## config.mk

```make
export PLATFORM = ihp-sg13g2
export DESIGN_NAME = qs_bank_ctrl_flat
export DESIGN_NICKNAME = d
export VERILOG_FILES = /design/src/rtl/qs_bank_ctrl_if.sv /design/src/rtl/qs_bank_ctrl.sv /design/src/flat_wrapper.sv
export SDC_FILE = /design/constraint.sdc
export NUM_CORES = 1
export LEC_CHECK = 0
export BUFFER_PORTS_ARGS = -buffer_cell sg13g2_buf_2
export CAP_MARGIN = 30
export CELL_PAD_IN_SITES_DETAIL_PLACEMENT = 1
export CELL_PAD_IN_SITES_GLOBAL_PLACEMENT = 2
export CORE_ASPECT_RATIO = 0.5
export CORE_MARGIN = 17
export CORE_UTILIZATION = 40
export DETAILED_ROUTE_END_ITERATION = 8
export PLACE_DENSITY = 0.93
export SLEW_MARGIN = 20
export SYNTH_ARGS = -nofsm -noshare
export SYNTH_HDL_FRONTEND = slang
export SYNTH_SLANG_ARGS = --single-unit
export TNS_END_PERCENT = 20
```

## constraint.sdc

```tcl
create_clock -name clk -period 5.92 [get_ports clk]
set_clock_uncertainty 0.2 [all_clocks]
set_input_delay 0.296 -clock clk [delete_from_list [all_inputs] [get_ports clk]]
set_output_delay 0.296 -clock clk [all_outputs]
set_load 0.05 [all_outputs]
```

## src/rtl/qs_bank_ctrl_if.sv

```systemverilog
// Handshake bundle between the quicksort bank controller and its load stream,
// sort engine and unload stream partners.
interface qs_bank_ctrl_if #(
    parameter int N       = 16,
    parameter int BANKS_N = 4
);
    localparam int AW = $clog2(N);
    localparam int BW = (BANKS_N > 1) ? $clog2(BANKS_N) : 1;

    logic                   ld_vld;
    logic                   ld_last;
    logic                   ld_rdy;
    logic                   ld_we;
    logic [BW-1:0]          ld_bank;
    logic [AW-1:0]          ld_addr;
    logic                   sort_start;
    logic [BW-1:0]          sort_bank;
    logic [AW-1:0]          sort_n;
    logic                   sort_done;
    logic                   ul_vld;
    logic                   ul_rdy;
    logic [BW-1:0]          ul_bank;
    logic [AW-1:0]          ul_addr;
    logic                   ul_last;
    logic                   ul_err;
    logic [3*BANKS_N-1:0]   bank_status;

    modport slave (
        input  ld_vld, ld_last, sort_done, ul_rdy,
        output ld_rdy, ld_we, ld_bank, ld_addr, sort_start, sort_bank, sort_n,
               ul_vld, ul_bank, ul_addr, ul_last, ul_err, bank_status
    );

    modport master (
        output ld_vld, ld_last, sort_done, ul_rdy,
        input  ld_rdy, ld_we, ld_bank, ld_addr, sort_start, sort_bank, sort_n,
               ul_vld, ul_bank, ul_addr, ul_last, ul_err, bank_status
    );
endinterface

```

## src/rtl/qs_bank_ctrl.sv

```systemverilog
// Bank controller for the quicksort engine: tracks each bank's lifecycle and steers
// load, sort and unload traffic to the banks in round-robin order.
module qs_bank_ctrl #(
    parameter int N       = 16,
    parameter int BANKS_N = 4
) (
    input  logic          clk,
    input  logic          rst,
    qs_bank_ctrl_if.slave bus
);

    localparam int AW = $clog2(N);
    localparam int BW = (BANKS_N > 1) ? $clog2(BANKS_N) : 1;
    localparam logic [AW-1:0] LAST_ADDR = AW'(N - 1);
    localparam logic [BW-1:0] LAST_BANK = BW'(BANKS_N - 1);

    typedef enum logic [2:0] {
        ST_IDLE      = 3'd0,
        ST_LOADING   = 3'd1,
        ST_READY     = 3'd2,
        ST_SORTING   = 3'd3,
        ST_SORTED    = 3'd4,
        ST_UNLOADING = 3'd5
    } bank_st_t;

    // Wrap on the bank count so non-power-of-two bank counts never index a missing bank.
    function automatic logic [BW-1:0] ptr_inc(input logic [BW-1:0] ptr);
        logic [BW-1:0] nxt;
        if (ptr == LAST_BANK) nxt = {BW{1'b0}};
        else                  nxt = ptr + BW'(1);
        return nxt;
    endfunction

    bank_st_t               r_status [BANKS_N];
    logic [AW-1:0]          r_n      [BANKS_N];
    logic                   r_err    [BANKS_N];
    logic [BW-1:0]          r_wr_ptr, r_srt_ptr, r_rd_ptr;
    logic [AW-1:0]          r_ld_cnt, r_ul_cnt;
    logic                   r_busy, r_sort_start;

    bank_st_t               w_status_nx [BANKS_N];
    logic [AW-1:0]          w_n_nx      [BANKS_N];
    logic                   w_err_nx    [BANKS_N];
    logic [BW-1:0]          w_wr_ptr_nx, w_srt_ptr_nx, w_rd_ptr_nx;
    logic [AW-1:0]          w_ld_cnt_nx, w_ul_cnt_nx;
    logic                   w_busy_nx, w_sort_start_nx;

    logic                   w_ld_rdy, w_ld_we, w_ld_end;
    logic                   w_ul_vld, w_ul_last, w_ul_hs;
    logic                   w_sort_go, w_sort_fin;
    logic [3*BANKS_N-1:0]   w_bank_status;

    assign w_ld_rdy   = !rst && ((r_status[r_wr_ptr] == ST_IDLE) || (r_status[r_wr_ptr] == ST_LOADING));
    assign w_ld_we    = bus.ld_vld && w_ld_rdy;
    // A word landing in the last slot closes the vector even without ld_last.
    assign w_ld_end   = w_ld_we && (bus.ld_last || (r_ld_cnt == LAST_ADDR));
    assign w_ul_vld   = !rst && ((r_status[r_rd_ptr] == ST_SORTED) || (r_status[r_rd_ptr] == ST_UNLOADING));
    assign w_ul_last  = (r_ul_cnt == r_n[r_rd_ptr]);
    assign w_ul_hs    = w_ul_vld && bus.ul_rdy;
    assign w_sort_go  = !r_busy && (r_status[r_srt_ptr] == ST_READY);
    assign w_sort_fin = r_busy && bus.sort_done;

    // Next-state for all banks, pointers and counters; each port only touches a bank in its own phase.
    always_comb begin
        for (int b = 0; b < BANKS_N; b++) begin
            w_status_nx[b] = r_status[b];
            w_n_nx[b]      = r_n[b];
            w_err_nx[b]    = r_err[b];
        end
        w_wr_ptr_nx     = r_wr_ptr;
        w_srt_ptr_nx    = r_srt_ptr;
        w_rd_ptr_nx     = r_rd_ptr;
        w_ld_cnt_nx     = r_ld_cnt;
        w_ul_cnt_nx     = r_ul_cnt;
        w_busy_nx       = r_busy;
        w_sort_start_nx = 1'b0;

        if (w_ld_we) begin
            w_n_nx[r_wr_ptr]      = r_ld_cnt;
            w_status_nx[r_wr_ptr] = w_ld_end ? ST_READY : ST_LOADING;
            w_err_nx[r_wr_ptr]    = w_ld_end && !bus.ld_last;
            w_ld_cnt_nx           = w_ld_end ? {AW{1'b0}} : (r_ld_cnt + AW'(1));
            w_wr_ptr_nx           = w_ld_end ? ptr_inc(r_wr_ptr) : r_wr_ptr;
        end else begin
            w_ld_cnt_nx = r_ld_cnt;
            w_wr_ptr_nx = r_wr_ptr;
        end

        if (w_sort_fin) begin
            w_status_nx[r_srt_ptr] = ST_SORTED;
            w_busy_nx              = 1'b0;
            w_srt_ptr_nx           = ptr_inc(r_srt_ptr);
        end else if (w_sort_go) begin
            w_status_nx[r_srt_ptr] = ST_SORTING;
            w_busy_nx              = 1'b1;
            w_sort_start_nx        = 1'b1;
        end else begin
            w_busy_nx    = r_busy;
            w_srt_ptr_nx = r_srt_ptr;
        end

        if (w_ul_hs && w_ul_last) begin
            w_status_nx[r_rd_ptr] = ST_IDLE;
            w_err_nx[r_rd_ptr]    = 1'b0;
            w_n_nx[r_rd_ptr]      = {AW{1'b0}};
            w_ul_cnt_nx           = {AW{1'b0}};
            w_rd_ptr_nx           = ptr_inc(r_rd_ptr);
        end else if (w_ul_hs) begin
            w_status_nx[r_rd_ptr] = ST_UNLOADING;
            w_ul_cnt_nx           = r_ul_cnt + AW'(1);
        end else begin
            w_ul_cnt_nx = r_ul_cnt;
            w_rd_ptr_nx = r_rd_ptr;
        end
    end

    // State register; reset discards every in-flight vector.
    always_ff @(posedge clk or posedge rst) begin
        if (rst) begin
            for (int b = 0; b < BANKS_N; b++) begin
                r_status[b] <= ST_IDLE;
                r_n[b]      <= {AW{1'b0}};
                r_err[b]    <= 1'b0;
            end
            r_wr_ptr     <= {BW{1'b0}};
            r_srt_ptr    <= {BW{1'b0}};
            r_rd_ptr     <= {BW{1'b0}};
            r_ld_cnt     <= {AW{1'b0}};
            r_ul_cnt     <= {AW{1'b0}};
            r_busy       <= 1'b0;
            r_sort_start <= 1'b0;
        end else begin
            for (int b = 0; b < BANKS_N; b++) begin
                r_status[b] <= w_status_nx[b];
                r_n[b]      <= w_n_nx[b];
                r_err[b]    <= w_err_nx[b];
            end
            r_wr_ptr     <= w_wr_ptr_nx;
            r_srt_ptr    <= w_srt_ptr_nx;
            r_rd_ptr     <= w_rd_ptr_nx;
            r_ld_cnt     <= w_ld_cnt_nx;
            r_ul_cnt     <= w_ul_cnt_nx;
            r_busy       <= w_busy_nx;
            r_sort_start <= w_sort_start_nx;
        end
    end

    // Debug view of every bank's status, bank 0 in the low bits.
    always_comb begin
        w_bank_status = {(3*BANKS_N){1'b0}};
        for (int b = 0; b < BANKS_N; b++) begin
            w_bank_status[3*b +: 3] = r_status[b];
        end
    end

    assign bus.ld_rdy      = w_ld_rdy;
    assign bus.ld_we       = w_ld_we;
    assign bus.ld_bank     = r_wr_ptr;
    assign bus.ld_addr     = r_ld_cnt;
    assign bus.sort_start  = r_sort_start;
    assign bus.sort_bank   = r_srt_ptr;
    assign bus.sort_n      = r_n[r_srt_ptr];
    assign bus.ul_vld      = w_ul_vld;
    assign bus.ul_bank     = r_rd_ptr;
    assign bus.ul_addr     = r_ul_cnt;
    assign bus.ul_last     = w_ul_last;
    assign bus.ul_err      = r_err[r_rd_ptr];
    assign bus.bank_status = w_bank_status;

endmodule

```

## src/flat_wrapper.sv

```systemverilog
// flat-port wrapper written by rule: the top's interface ports become plain ports
module qs_bank_ctrl_flat 
#(
    parameter int N       = 16,
    parameter int BANKS_N = 4
)
  (clk, rst, bus_ld_vld, bus_ld_last, bus_sort_done, bus_ul_rdy, bus_ld_rdy, bus_ld_we, bus_ld_bank, bus_ld_addr, bus_sort_start, bus_sort_bank, bus_sort_n, bus_ul_vld, bus_ul_bank, bus_ul_addr, bus_ul_last, bus_ul_err, bus_bank_status);
  qs_bank_ctrl_if #(.N(N), .BANKS_N(BANKS_N)) bus_i ();
  input  logic clk;
  input  logic rst;
  input wire logic [$bits(bus_i.ld_vld)-1:0] bus_ld_vld;
  input wire logic [$bits(bus_i.ld_last)-1:0] bus_ld_last;
  input wire logic [$bits(bus_i.sort_done)-1:0] bus_sort_done;
  input wire logic [$bits(bus_i.ul_rdy)-1:0] bus_ul_rdy;
  output wire logic [$bits(bus_i.ld_rdy)-1:0] bus_ld_rdy;
  output wire logic [$bits(bus_i.ld_we)-1:0] bus_ld_we;
  output wire logic [$bits(bus_i.ld_bank)-1:0] bus_ld_bank;
  output wire logic [$bits(bus_i.ld_addr)-1:0] bus_ld_addr;
  output wire logic [$bits(bus_i.sort_start)-1:0] bus_sort_start;
  output wire logic [$bits(bus_i.sort_bank)-1:0] bus_sort_bank;
  output wire logic [$bits(bus_i.sort_n)-1:0] bus_sort_n;
  output wire logic [$bits(bus_i.ul_vld)-1:0] bus_ul_vld;
  output wire logic [$bits(bus_i.ul_bank)-1:0] bus_ul_bank;
  output wire logic [$bits(bus_i.ul_addr)-1:0] bus_ul_addr;
  output wire logic [$bits(bus_i.ul_last)-1:0] bus_ul_last;
  output wire logic [$bits(bus_i.ul_err)-1:0] bus_ul_err;
  output wire logic [$bits(bus_i.bank_status)-1:0] bus_bank_status;
  assign bus_i.ld_vld = bus_ld_vld;
  assign bus_i.ld_last = bus_ld_last;
  assign bus_i.sort_done = bus_sort_done;
  assign bus_i.ul_rdy = bus_ul_rdy;
  assign bus_ld_rdy = bus_i.ld_rdy;
  assign bus_ld_we = bus_i.ld_we;
  assign bus_ld_bank = bus_i.ld_bank;
  assign bus_ld_addr = bus_i.ld_addr;
  assign bus_sort_start = bus_i.sort_start;
  assign bus_sort_bank = bus_i.sort_bank;
  assign bus_sort_n = bus_i.sort_n;
  assign bus_ul_vld = bus_i.ul_vld;
  assign bus_ul_bank = bus_i.ul_bank;
  assign bus_ul_addr = bus_i.ul_addr;
  assign bus_ul_last = bus_i.ul_last;
  assign bus_ul_err = bus_i.ul_err;
  assign bus_bank_status = bus_i.bank_status;
  qs_bank_ctrl #(.N(N), .BANKS_N(BANKS_N)) u_core (.clk(clk), .rst(rst), .bus(bus_i));
endmodule
```

## ihp-sg13g2_excerpts/config.mk

```make
# Excerpt of ihp-sg13g2/config.mk
# A value set with ?= is a default, which the design's own settings replace.
export DONT_USE_CELLS += \
sg13g2_lgcp_1 \
sg13g2_sighold \
sg13g2_slgcp_1 \
sg13g2_dfrbp_2
export IO_PLACER_V ?= Metal2
export IO_PLACER_H ?= Metal3
export MIN_ROUTING_LAYER    ?= Metal2
export MAX_ROUTING_LAYER    ?= Metal5
```

## ihp-sg13g2_excerpts/tech.lef

```lef
# Excerpt of ihp-sg13g2/lef/sg13g2_tech.lef
LAYER Metal1
  TYPE ROUTING ;
  DIRECTION HORIZONTAL ;
  PITCH 0.42 ;
  WIDTH 0.16 ;
END Metal1
LAYER Metal2
  TYPE ROUTING ;
  DIRECTION VERTICAL ;
  PITCH 0.48 ;
  WIDTH 0.20 ;
END Metal2
LAYER Metal3
  TYPE ROUTING ;
  DIRECTION HORIZONTAL ;
  PITCH 0.42 ;
  WIDTH 0.20 ;
END Metal3
LAYER Metal4
  TYPE ROUTING ;
  DIRECTION VERTICAL ;
  PITCH 0.48 ;
  WIDTH 0.20 ;
END Metal4
LAYER Metal5
  TYPE ROUTING ;
  DIRECTION HORIZONTAL ;
  PITCH 0.42 ;
  WIDTH 0.20 ;
END Metal5
# Excerpt of ihp-sg13g2/lef/sg13g2_stdcell.lef
SITE CoreSite
  CLASS CORE ;
  SIZE 0.48 BY 3.78 ;
END CoreSite
```

## ihp-sg13g2_excerpts/setRC.tcl

```tcl
# Excerpt of ihp-sg13g2/setRC.tcl
# Resistance in kohm and capacitance in pF, per um of wire. Final timing uses extracted values instead.
set_layer_rc -layer Metal2 -resistance 2.53519E-03 -capacitance 1.69121E-04
set_layer_rc -layer Metal3 -resistance 1.54329E-03 -capacitance 1.82832E-04
set_layer_rc -layer Metal4 -resistance 6.31424E-04 -capacitance 1.66454E-04
set_layer_rc -layer Metal5 -resistance 6.84051E-04 -capacitance 8.57431E-05
set_wire_rc -signal -resistance 2.07259E-03 -capacitance 1.73072E-04
set_wire_rc -clock -resistance 2.48603E-03 -capacitance 1.44812E-04
```

## ihp-sg13g2_excerpts/cells.lib

```liberty
/* Parts of the Liberty data used for synthesis and timing (excerpt, values as in the source). It
   holds, for a selection of cell families, the type with the most total area after synthesis (run
   1). Some cells of the worst setup path after synthesis (run 1) are included. Delay tables are
   given for some arcs of that path. Everything else is left out. */
/* ihp-sg13g2/lib/sg13g2_stdcell_typ_1p20V_25C.lib */
library (sg13g2_stdcell_typ_1p20V_25C) {
  delay_model : table_lookup;
  capacitive_load_unit (1,pf);
  leakage_power_unit : "1pW";
  time_unit : "1ns";
  voltage_unit : "1V";
  input_threshold_pct_fall : 50;
  input_threshold_pct_rise : 50;
  nom_temperature : 25;
  nom_voltage : 1.2;
  output_threshold_pct_fall : 50;
  output_threshold_pct_rise : 50;
  slew_lower_threshold_pct_fall : 20;
  slew_lower_threshold_pct_rise : 20;
  slew_upper_threshold_pct_fall : 80;
  slew_upper_threshold_pct_rise : 80;
  operating_conditions (sg13g2_stdcell_typ_1p20V_25C) {
    process : 1;
    temperature : 25;
    voltage : 1.2;
  }
  lu_table_template (TIMING_DELAY_7x7ds1) {
    variable_1 : input_net_transition;
    variable_2 : total_output_net_capacitance;
  }
  cell (sg13g2_dfrbpq_1) {
    area : 48.9888;
    cell_leakage_power : 510.516;
    pin (Q) {
      direction : "output";
      function : "IQ";
    }
    pin (CLK) {
      direction : "input";
      capacitance : 0.00276968;
    }
    pin (D) {
      direction : "input";
      capacitance : 0.00141962;
    }
    pin (RESET_B) {
      direction : "input";
      capacitance : 0.00508666;
    }
    ff (IQ,IQN) {
      clear : "RESET_B'";
      clocked_on : "CLK";
      next_state : "D";
    }
  }
  cell (sg13g2_mux4_1) {
    area : 38.1024;
    cell_leakage_power : 464.975;
    pin (X) {
      direction : "output";
      function : "(A0*(!S0*!S1))+(A1*(S0*!S1))+(A2*(!S0*S1))+(A3*(S0*S1))";
    }
    pin (A0) {
      direction : "input";
      capacitance : 0.0027824;
    }
    pin (A1) {
      direction : "input";
      capacitance : 0.00275974;
    }
    pin (A2) {
      direction : "input";
      capacitance : 0.00278105;
    }
    pin (A3) {
      direction : "input";
      capacitance : 0.00284281;
    }
    pin (S0) {
      direction : "input";
      capacitance : 0.00824878;
    }
    pin (S1) {
      direction : "input";
      capacitance : 0.00501805;
    }
  }
  cell (sg13g2_nand2b_1) {
    area : 9.072;
    cell_leakage_power : 128.618;
    pin (Y) {
      direction : "output";
      function : "!(!A_N*B)";
    }
    pin (A_N) {
      direction : "input";
      capacitance : 0.00224218;
    }
    pin (B) {
      direction : "input";
      capacitance : 0.00302537;
    }
  }
  cell (sg13g2_nor2_1) {
    area : 7.2576;
    cell_leakage_power : 82.9235;
    pin (Y) {
      direction : "output";
      function : "!(A+B)";
    }
    pin (A) {
      direction : "input";
      capacitance : 0.00304068;
    }
    pin (B) {
      direction : "input";
      capacitance : 0.00291906;
    }
  }
  cell (sg13g2_nor4_1) {
    area : 10.8864;
    pin (Y) {
      direction : "output";
      function : "!(A+B+C+D)";
      timing () {
        related_pin : "D";
        timing_sense : negative_unate;
        timing_type : combinational;
        cell_rise (TIMING_DELAY_7x7ds1) {
          index_1 ("0.0186, 0.0966, 0.174, 0.3294, 0.6408, 1.263, 2.5074");
          index_2 ("0.001, 0.0234, 0.039, 0.0648, 0.108, 0.18, 0.3");
          values ( \
            "0.0712824, 0.340684, 0.524092, 0.827121, 1.33399, 2.17858, 3.58569", \
            "0.0957404, 0.36616, 0.550425, 0.854404, 1.36177, 2.2068, 3.61504", \
            "0.114737, 0.393262, 0.577371, 0.881373, 1.38924, 2.23396, 3.64324", \
            "0.142229, 0.450934, 0.636209, 0.939482, 1.44672, 2.29249, 3.70033", \
            "0.181979, 0.553765, 0.752806, 1.06226, 1.56895, 2.41377, 3.82111", \
            "0.239627, 0.705366, 0.941185, 1.28362, 1.81035, 2.65385, 4.05714", \
            "0.326447, 0.919395, 1.21411, 1.62979, 2.23262, 3.13332, 4.55137" \
          );
        }
      }
    }
    pin (A) {
      direction : "input";
      capacitance : 0.00298675;
    }
    pin (B) {
      direction : "input";
      capacitance : 0.003003;
    }
    pin (C) {
      direction : "input";
      capacitance : 0.00297233;
    }
    pin (D) {
      direction : "input";
      capacitance : 0.00283259;
    }
  }
  cell (sg13g2_o21ai_1) {
    area : 9.072;
    cell_leakage_power : 126.64;
    pin (Y) {
      direction : "output";
      function : "!((A1+A2)*B1)";
      timing () {
        related_pin : "A2";
        timing_sense : negative_unate;
        timing_type : combinational;
        cell_fall (TIMING_DELAY_7x7ds1) {
          index_1 ("0.0186, 0.0966, 0.174, 0.3294, 0.6408, 1.263, 2.5074");
          index_2 ("0.001, 0.0234, 0.039, 0.0648, 0.108, 0.18, 0.3");
          values ( \
            "0.0393224, 0.133673, 0.19786, 0.304057, 0.481726, 0.777599, 1.27088", \
            "0.0625656, 0.168741, 0.233757, 0.340186, 0.518086, 0.81456, 1.30742", \
            "0.0752713, 0.197652, 0.26575, 0.373535, 0.551716, 0.848064, 1.34173", \
            "0.0903018, 0.244209, 0.320506, 0.435625, 0.617644, 0.914489, 1.40805", \
            "0.105905, 0.314431, 0.408094, 0.540585, 0.739224, 1.04678, 1.54334", \
            "0.119384, 0.412472, 0.536391, 0.703169, 0.938571, 1.28172, 1.80436", \
            "0.127418, 0.532428, 0.707497, 0.935265, 1.23622, 1.65535, 2.25106" \
          );
        }
      }
    }
    pin (A1) {
      direction : "input";
      capacitance : 0.00337155;
    }
    pin (A2) {
      direction : "input";
      capacitance : 0.0033406;
    }
    pin (B1) {
      direction : "input";
      capacitance : 0.00320963;
    }
  }
  cell (sg13g2_or2_1) {
    area : 9.072;
    pin (X) {
      direction : "output";
      function : "(A+B)";
      timing () {
        related_pin : "B";
        timing_sense : positive_unate;
        timing_type : combinational;
        cell_rise (TIMING_DELAY_7x7ds1) {
          index_1 ("0.0186, 0.0966, 0.174, 0.3294, 0.6408, 1.263, 2.5074");
          index_2 ("0.001, 0.0234, 0.039, 0.0648, 0.108, 0.18, 0.3");
          values ( \
            "0.0521907, 0.117816, 0.161141, 0.232647, 0.352077, 0.551049, 0.882594", \
            "0.0863646, 0.152687, 0.196159, 0.267878, 0.387377, 0.586647, 0.917926", \
            "0.107793, 0.174958, 0.218268, 0.289655, 0.40913, 0.608383, 0.940146", \
            "0.137422, 0.208057, 0.251153, 0.322367, 0.44155, 0.640166, 0.97187", \
            "0.17784, 0.256269, 0.299015, 0.369789, 0.488455, 0.687615, 1.01918", \
            "0.228646, 0.320902, 0.363674, 0.434384, 0.553135, 0.751489, 1.08225", \
            "0.29044, 0.405485, 0.452266, 0.524548, 0.644337, 0.84397, 1.17449" \
          );
        }
      }
    }
    pin (A) {
      direction : "input";
      capacitance : 0.00246875;
    }
    pin (B) {
      direction : "input";
      capacitance : 0.00229712;
    }
  }
}
```

After elaboration in Yosys (flattened, before gate mapping). Index checks and enable logic that the tools add are counted.

Bits in registers: 48. Input port bits: 6. Output and inout bits: 36. Word-level logic and storage cells: 134.

Add/sub/neg operators: 5. $lt $le $gt $ge: 6. Eq/ne operators: 9. Mux-type cells: 55. Bitwise logic cells: 18. Reduce and logical (&&, ||, !) cells: 22.

Operators by type and width (count): $mux 12 (5); $mux 4 (11); $mux 16 (2); $mux 3 (9); $bmux 3 s2 (3); $demux 3 s2 (3); $and 16x16->16 (1); $bmux 4 s2 (2); $bwmux 16 (1); $demux 4 s2 (2); $not 16->16 (1); $or 8x8->8 (2); $and 12x12->12 (1); $and 4x4->4 (3); $bwmux 12 (1); $logic_and 1x1->1 (12); $not 12->12 (1); $not 4->4 (3); $ge 3x3->1 const B (3); $lt 3x1->1 const B (3); $not 2->3 (3); $add 4x1->4 const B (2); $and 8x8->8 (1); $mux 1 (8); other kinds (18) (32).

Logic depth before layout (Yosys ltp). Gate-level depths: netlist (run 1).

Depth in word-level cells: 18. Mapped depth: 7.

Least setup slack after synthesis (run 1). No wires, ideal clock.

Path kind: in2reg. Start point: input port rst. End point: register u_core.r_status, in the netlist u_core.bus.bank_status[0]. Setup time: 0.125 ns. Arrival: 1.967 ns. Setup slack: 3.628 ns. Stages on the path: 5. Path buffers: 0. Path through: inv_1 nand2_1 nor4_1 or2_1 o21ai_1.

RTL lines: start, declared (line flat_wrapper.sv:10) `input logic rst;`; end signal, assigned by index (line qs_bank_ctrl.sv:134) `r_status[b] <= w_status_nx[b];`; end, declared (line qs_bank_ctrl.sv:34) `bank_st_t r_status [BANKS_N];`.

Worst setup path after layout (run 1).
Start point: register u_core.r_rd_ptr[0], in the netlist u_core.bus.ul_bank[0]. End point: output port bus_ul_last.

Word-level cells in the longest chain between the ends: 5.

RTL lines: start, declared (line qs_bank_ctrl.sv:37) `logic [BW-1:0] r_wr_ptr, r_srt_ptr, r_rd_ptr;`; start signal, assigned (line qs_bank_ctrl.sv:127) `r_rd_ptr <= {BW{1'b0}};`; start signal, assigned (line qs_bank_ctrl.sv:140) `r_rd_ptr <= w_rd_ptr_nx;`; $not 2->3 (not written as such) (line qs_bank_ctrl.sv:58) `assign w_ul_last = (r_ul_cnt == r_n[r_rd_ptr]);`; $bmux 4 s2 (line qs_bank_ctrl.sv:58); $mux 4 (not written as such) (2 in a row) (line qs_bank_ctrl.sv:58); $eq 4x4->1 (line qs_bank_ctrl.sv:58); end, declared (line flat_wrapper.sv:25) `output wire logic [$bits(bus_i.ul_last)-1:0] bus_ul_last;`.

Every way passes these cells. The select of a mux whose other input is x is not followed.

Cells and area after synthesis (run 1), for the excerpt's cell types.
Cells by type: dfrbpq_1 (count 48, total area 2351.5 µm²); mux4_1 (count 12, total area 457.2 µm²); nand2b_1 (count 23, total area 208.7 µm²); nor2_1 (count 24, total area 174.2 µm²); o21ai_1 (count 15, total area 136.1 µm²); nor4_1 (count 5, total area 54.4 µm²); or2_1 (count 6, total area 54.4 µm²); other types (22) (count 138, total area 1451.1 µm²); total (count 271, total area 4887.5 µm²).

Cell delays on the worst setup path before layout (run 1). No wires, ideal clock.

Path kind: in2reg. Input arrival: 0.2960 ns.

Arc by arc: inv_1 (arc A -> Y, edge in and out fall -> rise, slew at the input 0.0000 ns, load 0.2530 pF, cell delay 0.7091 ns, output arrival 1.0051 ns); nand2_1 (arc A -> Y, edge in and out rise -> fall, slew at the input 1.0229 ns, load 0.0157 pF, cell delay 0.3149 ns, output arrival 1.3200 ns); nor4_1 (arc D -> Y, edge in and out fall -> rise, slew at the input 0.2593 ns, load 0.0243 pF, cell delay 0.4353 ns, output arrival 1.7553 ns); or2_1 (arc B -> X, edge in and out rise -> rise, slew at the input 0.4675 ns, load 0.0035 pF, cell delay 0.1637 ns, output arrival 1.9190 ns); o21ai_1 (arc A2 -> Y, edge in and out rise -> fall, slew at the input 0.0411 ns, load 0.0014 pF, cell delay 0.0479 ns, output arrival 1.9669 ns).

Arrival: 1.9669 ns. Data required time: 5.5951 ns. Setup slack: 3.6282 ns.

==> results by stage, run 1 <==
Status:
- The run finished with clean final reports.

Setup path:
- In this design, the largest share of critical-path delay is due to buffers and inverters.
- The number of buffers and inverters on the critical path is 3.
- The startpoint of the most critical register-to-register path is u_core.bus.ul_bank[0].
- The cell type of the slowest stage on the worst timing path is mux4_1.
- In this design, the stage delay of the slowest critical-path cell is between 300 and 400 ps.
- The signal on the critical path passes through buf_1, mux4_1, xnor2_1, nand4_1, inv_2, buf_2.
- The worst register-to-register path ends at u_core.r_n[3].
- The kind of start point of the critical path is a flop.
- The timing startpoint of the critical path is u_core.bus.ul_bank[0].
- The worst path arrival time is about 1800 ps.
- The critical path crosses 6 cells after its start point.
- The worst setup path is of the flop to primary output kind.
- Along the worst path, the maximum fanout reaches 8.
- The worst setup path is captured at a primary output.
- Setup slack on the worst reg-to-reg path comes out at roughly 3800 ps.
- The count of cells along the worst register-to-register path is 7.
- Following the worst setup path forward leads to its endpoint at bus_ul_last.
- Data on the critical path is required at its endpoint by approximately 5400 ps.

STA:
- The total negative slack is 0 ps.
- The worst max-slew margin expressed relative to the limit is 0.639.
- The number of pins exceeding their max-slew limit in the final report is 0.
- The total setup violations reported at the end of the flow is 0.
- The worst hold slack across all endpoints is 114 ps.
- Setup slack on the critical path of the routed design comes to approximately 3600 ps.
- Timing would allow up to roughly 440 MHz.
- The number of max-fanout violations in the final report was 0.
- For the finished layout, the period the worst path requires is 2280 ps.
- The actual transition at the worst max-transition pin is slightly above 900 ps.
- The hold violation count in the final report is 0.
- The final period utilization is 0.385.
- Setup repair after global routing left no endpoint under its margin.

Route:
- In this run the remaining antenna-violating nets after routing total 0.
- The total wirelength of the detailed-routed design is roughly 11000 um.
- Dividing the detail-routed wire length by the instance count gives 33.3 um.
- The total number of vias is about 2300.
- For this run, design rule violations remaining after detail routing come to 0.
- The length of the first detailed-routing pass in iterations is 4.
- The first routing iteration left approximately 120 violations.
- The via count normalized by instance count is between 6 and 7.

Floorplan:
- The die height is roughly 110 um.
- The flow inserted 0 tap cells.
- The die width is 190 um.
- The overall die area is 21300 um^2.
- In this run the count of I/O pins placed on the die edge is 42.
- The placeable core region is 11800 um^2.
- The number of standard-cell rows in the floorplan is 20.
- The initial standard-cell utilization of the core is 0.414.

Final layout:
- The number of antenna diodes in the final layout is 0.
- The area growth from synthesis to layout is 11.9%.
- Of the cells placed in the final design, the portion with a size suffix greater than 1 is 0.159.
- The net count reported at finish is between 300 and 400.

Global routing:
- The aggregate global routing overflow is 0.
- The first global-routing pass estimated 17000 um of wire.
- The initial antenna violation count is 0.
- The via count of the first global-routing pass is around 2400.
- The global router's overall resource usage is 0.0709.
- Entering global routing, the biggest net connects 9 pins.

Clocking:
- After clock tree synthesis, the clock-pin slew on the worst setup and hold paths is around 30 ps.
- The sink count of the clock tree is 48.
- The later-pin clock latency in the skew report is ~180 ps.
- In this run, CTS created clock tree buffers numbering 9.
- The total number of H-tree levels is 3.
- The post-cts resize count is 0.
- In this run, post-CTS hold repair placed 0 buffers.
- Counting along the longest clock path gives a buffer depth of 2.
- The clock tree from TritonCTS is done.
- The root cell of the clock tree is buf_8.
- After clock tree synthesis, the setup repair step added 0 buffers.

Placed design:
- The HPWL after detailed placement is about 8500 um.
- The number of input and output port buffers inserted is a little over 40.
- Prior to clock tree synthesis, the placed netlist has a worst setup slack of ~3800 ps.
- Routability-driven placement finished with a final weighted congestion of 0.467.

Power and ir drop:
- Summing internal, switching and leakage power gives approximately 1.3 mW.
- VDD sags by at most roughly 1.6 mV.
- The analysis attributes to cell leakage a power of 391 nW.
- The power per cell area is 236 nW/um^2.

Logic synthesis:
- The cell area after synthesis is 4890 um^2.
- The cell count after synthesis is 271.
- For this run, the register share of the synthesized area comes to 0.481.
- The most used flip-flop cell after synthesis is dfrbpq_1.
- The number of flip-flops and latches in the synthesized netlist is 48.
- The net count after synthesis is 277.
- After synthesis, the mean cell area works out to around 18 um^2.
- The total of warnings raised by yosys is 1.
- The number of library cell types mapped by synthesis is 29.

Job:
- Max-cap violations in this run came to 0.

Worst hold path:
- The worst hold path belongs to the class flop to flop.
## cells in the mapped netlist, types with 2 or more instances
library cell  number  area (um^2)
a21o_1             2         25.4
a21oi_1           14          127
a221oi_1           4         58.1
a22oi_1           12          130
and2_1             8         72.6
and3_1             2         25.4
buf_1              6         43.5
buf_2              3         27.2
buf_8              3         70.8
dfrbpq_1          48         2350
inv_1             18         98.0
mux2_1            13          236
mux4_1            12          457
nand2_1           20          145
nand2b_1          23          209
nand3_1            5         45.4
nand3b_1           3         38.1
nand4_1            3         32.7
nor2_1            24          174
nor2b_1            7         63.5
nor4_1             5         54.4
o21ai_1           15          136
or2_1              6         54.4
or4_1              3         43.5
xnor2_1            8          116
## power by group
group          total [mW]  internal, mW  switching, mW
combinational       0.471         0.197          0.275
clock               0.194         0.112         0.0824
sequential          0.624         0.549         0.0749
## registers in the layout, summed over array words and instances (netlist names)
signal	count
u_core.bus.sort_bank	2
u_core.r_err	4
u_core.bus.ld_bank	2
u_core.bus.ul_addr	4
u_core.r_busy	1
u_core.bus.ul_bank	2
u_core.bus.sort_start	1
u_core.bus.bank_status	12
u_core.r_n	16
u_core.bus.ld_addr	4
## area by class of cell
type | count | area [um^2]
multi-input cells | 192 | 2290
repair buffers | 60 | 510
flip-flops and latches | 48 | 2350
clock buffers | 9 | 212
inverters | 19 | 105
fillers | 799 | 6330
## how the worst min path moves through the flow
stage               depth (start not counted)               to            start
finish                                      2  u_core.r_err[3]  u_core.r_err[3]
global route                                2  u_core.r_err[0]  u_core.r_err[0]
CTS                                         2  u_core.r_err[3]  u_core.r_err[3]
detailed placement                          2  u_core.r_err[3]  u_core.r_err[3]
global placement                            2  u_core.r_err[0]  u_core.r_err[0]
floorplan                                   2  u_core.r_err[3]  u_core.r_err[3]
## metal layers
metal / wire [um] / share of wire / track usage / vias up
Metal1: - / - / - / 1115
Metal4: 147 / 0.013 / 0 / 0
Metal3: 5020 / 0.46 / 0.116 / 47
Metal2: 5760 / 0.53 / 0.175 / 1092
Metal5: 0 / 0 / 0 / -
## worst min-delay path, delay by kind of cell (launching register included)
kind            cells  cell delay, ps
flops               1             180
simple gates        1              40
compound gates      1              60
## kinds of logic after synthesis
| logic type | Yosys count | share of synthesized area |
|---|---|---|
| multiplexers | 25 | 0.142 |
| AO/OA/AOI/OAI | 47 | 0.0975 |
| XOR/XNOR | 9 | 0.0267 |
| buffers and inverters | 31 | 0.0505 |
| AND/OR/NAND/NOR | 111 | 0.202 |
| flip-flops | 48 | 0.481 |
## cells in the final DEF, fill, tap and decap left out
cell,count
dfrbpq_1,48
nor4_2,1
nand3_1,5
and2_1,8
xor2_1,1
a21o_1,2
nor2b_1,7
nand3b_1,3
mux4_1,12
nor2_1,24
nand4_1,3
or4_1,3
nor3_1,1
mux2_1,13
buf_8,9
a221oi_1,4
buf_2,41
buf_1,19
inv_2,1
a21oi_1,14
xnor2_1,8
and3_1,2
inv_1,18
nand2_1,20
nand2b_1,23
o21ai_1,15
or2_1,6
a22oi_1,12
nor4_1,5
## metrics by stage
stage	area [um^2]	std cells	util
floorplan	4890	271	-
detailed placement	5260	319	0.446
global placement	5260	319	0.446
CTS	5470	328	0.464
finish	5470	328	0.464
global route	5470	328	0.464
Note: power is estimated with default switching activity, not from simulation.
==> inputs of run 2 (changes only) <==
--- a/config.mk
+++ b/config.mk
@@ -11,9 +11,9 @@
 export CELL_PAD_IN_SITES_GLOBAL_PLACEMENT = 2
 export CORE_ASPECT_RATIO = 0.5
 export CORE_MARGIN = 17
-export CORE_UTILIZATION = 40
+export CORE_UTILIZATION = 39
 export DETAILED_ROUTE_END_ITERATION = 8
-export PLACE_DENSITY = 0.93
+export PLACE_DENSITY = 0.91
 export SLEW_MARGIN = 20
 export SYNTH_ARGS = -nofsm -noshare
 export SYNTH_HDL_FRONTEND = slang
==> constraint.sdc (replaced) <==
create_clock -name clk -period 2.1 [get_ports clk]
set_clock_uncertainty 0.2 [all_clocks]
set_input_delay 0.105 -clock clk [delete_from_list [all_inputs] [get_ports clk]]
set_output_delay 0.105 -clock clk [all_outputs]
set_load 0.05 [all_outputs]
==> run 2 against run 1 <==
  * Utilization increased by 0.10 points
  * Wire length grew 3.2%
  * Hold slack got worse by 94 ps
  * Final area up 1.5%
  * Flip-flop and latch count did not move
  * Worst setup slack worse by 3500 ps
  * Via count fell by 0.67%
  * Sequential power grew to 2.8 times the previous value
  * Critical endpoint unchanged
  * Largest power group unchanged
  * Register-to-register slack got worse by 3600 ps
==> results by stage, run 2 (same netlist as run 1, synthesis figures left out) <==
Clocking:
- The clock-pin slew on the worst setup and hold paths came to 30 ps (about the same).
- The later-pin clock latency in the skew report is 180 ps (about the same).
- The total CTS buffers is 9 (unchanged).
- The total setup buffers inserted after CTS is 0 (unchanged).
- The post-cts resize count is 0 (unchanged).
- TritonCTS built the clock tree.
- The total number of H-tree levels is 3 (unchanged).
- The sink count of the clock tree is 48 (unchanged).
- The deepest clock path buffer count is 2 (unchanged).
- The number of hold-repair buffers added at the cts stage was 1 (+1).
- The root buffer cell chosen for the clock tree is buf_8.

Global routing:
- The global router's overall resource usage is 0.0721 (+0.00114).
- The global-route wire length before repair is 17500 um (+2.8%).
- The largest net degree at the start of global routing is 9 (unchanged).
- The via count of the first global-routing pass is 2372 (-1.5%).
- The initial antenna violation count came to 0 (unchanged).
- The aggregate global routing overflow is 0 (unchanged).

Setup path:
- The element type at the critical path end is a primary output.
- Among all stages on the critical path, the largest delay is contributed by dfrbpq_1.
- The signal on the critical path passes through mux4_1, xnor2_1, nand4_1, inv_2, buf_2.
- The worst path buffer plus inverter count is 2 (-1).
- The worst reg-to-reg setup slack is 230 ps (-3610 ps).
- The startpoint of the most critical register-to-register path is u_core.bus.ul_bank[1].
- The kind of start point of the critical path is a flop.
- The largest stage delay on the critical path is 360 ps (+40 ps).
- The data required time at the worst endpoint is 1790 ps (-3630 ps).
- The worst path arrival time was 1630 ps (-150 ps).
- The type of the worst setup path is flop to primary output.
- The capture instance of the worst register-to-register path is u_core.bus.bank_status[5].
- The largest driver fanout on the critical path is 8 (unchanged).
- The count of cells along the worst register-to-register path is 5 (-2).
- Broken down by cell family, the worst path's largest delay share belongs to buffers and inverters.

Status:
- The flow ran to the end, and the final reports show no timing, DRC or antenna violations.

Floorplan:
- The number of tap instances was 0 (unchanged).
- The top-level port count is 42 (unchanged).
- The overall die area is 21800 um^2 (+1.9%).
- The number of standard-cell rows in the floorplan is 20 (unchanged).
- The placeable core region came to 11900 um^2 (+1.2%).
- The die width is 192 um (+1.0%).
- The initial standard-cell utilization of the core came to 0.409 (-0.00504).
- The die height was 113 um (+0.89%).

STA:
- The total setup violations reported at the end of the flow was 0 (unchanged).
- The worst hold slack across all endpoints is 20.0 ps (-94.4 ps).
- The number of pins exceeding their max-slew limit in the final report is 0 (unchanged).
- The clock period minus worst slack is between 1500 and 2000 ps.
- The number of max-fanout violations in the final report is 0 (unchanged).
- The total negative slack is 0 ps (unchanged).
- Setup repair after global routing left no endpoint under its margin.
- The actual transition at the worst max-transition pin is 495 ps (-411 ps).
- The setup slack after layout was 162 ps (-3480 ps).
- In the finished design, the share of the clock period the worst path needs comes to 0.923.
- The worst max-slew margin expressed relative to the limit is 0.803 (+0.164).
- The hold violation count in the final report is 0 (unchanged).
- For this run, the top clock speed supported by timing is 516 MHz.

Route:
- The DRC violation count after routing is 0 (unchanged).
- The length of the first detailed-routing pass in iterations is 4 (unchanged).
- The wire length on Metal3 is 5220 um (+4.0%).
- The via count normalized by instance count was 6.64 (-3.3%).
- The count of routing violations after the opening detailed-route iteration is 127 (+3.3%).
- The remaining number of nets flagged by the antenna check after routing was 0 (unchanged).
- The wire length the detailed router placed on Metal2 is 5890 um (+2.2%).
- The total number of vias is 2239 (-0.67%).
- The average wire length per cell after detail routing is 33.5 um (+0.44%).
- The routed length on Metal4 is 153 um (+4.1%).
- The total wirelength of the detailed-routed design is 11300 um (+3.2%).

Final layout:
- Leaving out fill and tap cells, the most frequent cells in the layout are dfrbpq_1 (48), buf_2 (43), buf_1 (25).
- Compared with the post-synthesis result, the final layout area differs by 13.5%.
- The largest register by flop count is u_core.r_n.
- The fraction of layout cells with a size suffix above 1 is 0.163 (+0.00467).
- The number of antenna diodes was 0 (unchanged).
- The library cell used most frequently in the layout, excluding fill and tap cells, is dfrbpq_1.
- The net count reported at finish was 345 (+2.7%).
- The final instance count without filler cells is 337 (+2.7%).
- The number of flip-flops in the largest register is 16 (unchanged).

Power and ir drop:
- The leakage power is 396 nW (+1.3%).
- The largest vdd supply drop was 9.53 mV (+510%).
- The power per cell area is 660 nW/um^2 (+180%).

Job:
- The max capacitance violation total is 0 (unchanged).

Worst hold path:
- The type of the tightest min-delay check is primary input to flop.
- The count of cells along the worst hold path was 4 (+2).
- The end point of the worst hold path is u_core.bus.ld_addr[2].
- The startpoint identified for the worst hold timing path is bus_ld_last.

Placed design:
- The number of input and output port buffers inserted was 41 (unchanged).
- The last weighted congestion value of the routability-driven placer came to 0.457 (-2.1%).
- The post-placement cell count was 327 (+2.5%).
- The post-detailed-placement half-perimeter wirelength is 8890 um (+5.2%).
- The worst slack after detailed placement is 269 ps (-3560 ps).
[run 2: report_power, final]
group          internal, mW  total [mW]  switching (mW)
Sequential             1.55        1.77           0.223
Combinational         0.563        1.35           0.788
Clock                 0.315       0.543           0.228
Total                  2.42        3.66            1.24
[run 2: area by class of cell]
class	count	area [um^2]
Sequential cell	48	2350
Timing Repair Buffer	69	588
Fill cell	818	6390
Inverter	19	107
Clock buffer	9	212
Multi-Input combinational cell	192	2290
[run 2: worst max path at each step]
stage / from / endpoint / slack [ps] / depth (start not counted)
2_1_floorplan: u_core.bus.ul_bank[1] / u_core.bus.bank_status[11] / 410 / 7
3_3_place_gp: u_core.bus.ul_bank[1] / u_core.r_n[10] / 310 / 5
3_5_place_dp: u_core.bus.ul_bank[1] / u_core.r_n[10] / 270 / 5
4_1_cts: u_core.bus.ul_bank[1] / bus_ul_last / 170 / 5
5_1_grt: u_core.bus.ul_bank[1] / bus_ul_last / 50 / 5
6_report: u_core.bus.ul_bank[1] / bus_ul_last / 160 / 5
[run 2: per-layer routing]
metal   vias to the layer above  track usage  part of all wire
Metal5                        -            0            0.0013
Metal4                        2            0             0.014
Metal1                     1140            -                 -
Metal2                     1066        0.175              0.52
Metal3                       31        0.120              0.46
[run 2: per-stage QoR]
stage                     cell area [um^2]   util  power (mW)
final                                 5550  0.465        3.66
after global routing                  5550  0.465        3.82
after CTS                             5550  0.465        3.68
after detailed placement              5320  0.446        3.13
after global placement                5320  0.446        3.09
after floorplan                       4890      -        2.76
[run 2: worst reg2reg max path, stage delays in order, from the launching register on]
cell	delay [ps]
dfrbpq_1	360
mux4_1	310
xnor2_1	80
nand4_1	300
nand3b_1	350
and2_1	150
==> inputs of run 3 (changes only) <==
--- a/config.mk
+++ b/config.mk
@@ -11,9 +11,10 @@
 export CELL_PAD_IN_SITES_GLOBAL_PLACEMENT = 2
 export CORE_ASPECT_RATIO = 0.5
 export CORE_MARGIN = 17
-export CORE_UTILIZATION = 39
+export CORE_UTILIZATION = 40
+export CTS_BUF_LIST = sg13g2_buf_8
 export DETAILED_ROUTE_END_ITERATION = 8
-export PLACE_DENSITY = 0.91
+export PLACE_DENSITY = 0.93
 export SLEW_MARGIN = 20
 export SYNTH_ARGS = -nofsm -noshare
 export SYNTH_HDL_FRONTEND = slang
==> run 3 against run 2 <==
  * Critical path depth is 1 higher
  * Final cell count is 0.30% lower
  * Register-to-register slack hardly changed
  * Sequential share of layout area is 0.083 points higher
  * Highest routed layer is now Metal4
==> results by stage, run 3 (same netlist as run 1, synthesis figures left out) <==
Status:
- The flow ran to the end, and the final reports show no timing, DRC or antenna violations.

Global routing:
- The via count of the first global-routing pass came to 2443 (+3.0%).
- The global router's overall resource usage is 0.0724 (+0.000302).
- The aggregate global routing overflow is 0 (unchanged).
- The largest net degree at the start of global routing was 9 (unchanged).
- The initial antenna violation count is 0 (unchanged).
- The global-route wire length before repair is 17300 um (-0.99%).

Power and ir drop:
- The power per cell area is 658 nW/um^2 (-0.37%).
- The largest vdd supply drop is 4.46 mV (-53%).
- The post-route total power is 3.64 mW (-0.57%).
- The leakage power came to 389 nW (-1.8%).

Placed design:
- The last weighted congestion value of the routability-driven placer is 0.471 (+3.2%).
- The total placed instance area is 5310 um^2 (-0.20%).
- The worst slack after detailed placement is 262 ps (-6.52 ps).
- The post-placement cell count was 326 (-0.31%).
- The number of input and output port buffers inserted is 41 (unchanged).
- The post-detailed-placement half-perimeter wirelength is 8790 um (-1.1%).

STA:
- The worst max-slew margin expressed relative to the limit is 0.789 (-0.0139).
- The setup slack after layout came to 214 ps (+51.8 ps).
- The final period utilization came to 0.898 (-0.0247).
- The number of pins exceeding their max-slew limit in the final report is 0 (unchanged).
- The highest clock rate was 530 MHz (+2.7%).
- Setup repair after global routing left no endpoint under its margin.
- The actual transition at the worst max-transition pin is 530 ps (+35.0 ps).
- The clock period minus worst slack is 1890 ps (-51.8 ps).
- The total setup violations reported at the end of the flow is 0 (unchanged).
- The total negative slack came to 0 ps (unchanged).
- The number of max-fanout violations in the final report is 0 (unchanged).
- The hold violation count in the final report came to 0 (unchanged).

Floorplan:
- The top-level port count is 42 (unchanged).
- The number of tap instances was 0 (unchanged).
- The number of standard-cell rows in the floorplan came to 20 (unchanged).
- The overall die area is 21300 um^2 (-1.9%).
- The die height is 112 um (-0.88%).
- The initial standard-cell utilization of the core came to 0.414 (+0.00504).
- The die width is 190 um (-1.0%).
- The placeable core region was 11800 um^2 (-1.2%).

Route:
- The total number of vias is 2272 (+1.5%).
- The routed length on Metal4 is 173 um (+13%).
- The remaining number of nets flagged by the antenna check after routing is 0 (unchanged).
- The length of the first detailed-routing pass in iterations is 4 (unchanged).
- The total wirelength of the detailed-routed design is 11100 um (-1.7%).
- The DRC violation count after routing is 0 (unchanged).
- The wire length the detailed router placed on Metal2 is 5630 um (-4.5%).
- The average wire length per cell after detail routing is 33.0 um (-1.4%).
- The wire length on Metal3 is 5290 um (+1.2%).
- The via count normalized by instance count is 6.76 (+1.8%).
- The count of routing violations after the opening detailed-route iteration is 125 (-1.6%).

Final layout:
- The cell area after layout came to 5540 um^2 (-0.20%).
- The fraction of layout cells with a size suffix above 1 is 0.158 (-0.00547).
- The number of flip-flops in the largest register came to 16 (unchanged).
- The net count reported at finish is 344 (-0.29%).
- The top cell types in the final layout, fill and taps aside, are dfrbpq_1 (48), buf_2 (41), buf_1 (26).
- Leaving out fill and tap cells, the most frequent cell in the layout is dfrbpq_1.
- The total of fill cells in the finished design is 796 (-2.7%).
- The area of combinational cells with multiple inputs is 2290 um^2 (unchanged).
- The register cell area after layout is 2350 um^2 (unchanged).
- The layout overhead on the synthesized area is 13.3%.
- The number of antenna diodes came to 0 (unchanged).
- The final instance count without filler cells is 336 (-0.30%).
- The register with the most flip-flops in the final layout is u_core.r_n.

Clocking:
- The root cell of the clock tree is buf_8.
- The later-pin clock latency in the skew report was 180 ps (about the same).
- TritonCTS built the clock tree.
- The deepest clock path buffer count was 2 (unchanged).
- The total number of H-tree levels is 3 (unchanged).
- The total setup buffers inserted after CTS is 0 (unchanged).
- The clock-pin slew on the worst setup and hold paths is 30 ps (about the same).
- The total CTS buffers is 9 (unchanged).
- The sink count of the clock tree is 48 (unchanged).

Worst hold path:
- The type of the tightest min-delay check is primary input to flop.
- In this run the most critical hold path is launched from bus_ld_last.

Setup path:
- The kind of start point of the critical path is a flop.
- The worst path arrival time is 1580 ps (-50 ps).
- The largest driver fanout on the critical path was 8 (unchanged).
- The element type at the critical path end is a primary output.
- The type of the worst setup path is flop to primary output.
- The timing startpoint of the critical path is u_core.bus.ul_bank[1].
- The data required time at the worst endpoint is 1790 ps (about the same).
- The startpoint of the most critical register-to-register path is u_core.bus.ul_bank[1].

Job:
- The max capacitance violation total is 0 (unchanged).
==> run 3: layout make-up <==
type,count,share of cell area
inverter,19,0.0193
clock buffer,9,0.0383
multi-input combinational,192,0.413
sequential,48,0.425
timing repair buffer,68,0.104
==> run 3: timing repair <==
item                                   in CTS  in global routing
hold buffers                                1                  0
resized for setup                           0                  0
endpoints found under the hold margin       3                  0
==> run 3: per-stage QoR <==
| step | hold slack (ps) | util |
|---|---|---|
| after floorplan | 30.2 | - |
| after global placement | 97.5 | 0.450 |
| after detailed placement | 94.9 | 0.450 |
| after CTS | 14.5 | 0.470 |
| after global routing | 27.5 | 0.470 |
| final | 16.3 | 0.470 |
==> run 3: worst paths after layout <==
kind / to / slack (ps) / depth (start not counted)
setup / recovery: bus_ul_last / 210 / 6
hold / removal: u_core.bus.ld_addr[1] / 20 / 4
setup reg to reg: u_core.r_n[8] / 240 / 6
hold reg to reg: u_core.r_err[1] / 110 / 2
max in group asynchronous: u_core.bus.ld_bank[0] / 900 / 5
min in group asynchronous: u_core.r_n[1] / 40 / 2
==> run 3: critical path: stages, from the launching register on <==
cell and delay [ps]:
dfrbpq_1 360, mux4_1 330, xnor2_1 90, nand4_1 140
buf_1 180, inv_2 120, buf_2 180
==> run 3: metal layers <==
metal / GRT usage / part of all wire / vias up
Metal1: - / - / 1132
Metal3: 0.120 / 0.48 / 31
Metal4: 0 / 0.016 / 0
Metal2: 0.176 / 0.51 / 1109
Metal5: 0 / 0 / -
==> run 3: where the power goes <==
part | total [mW] | switching [mW] | internal, mW
sequential | 1.76 | 0.213 | 1.55
combinational | 1.34 | 0.782 | 0.558
clock | 0.543 | 0.227 | 0.315
total | 3.64 | 1.22 | 2.42
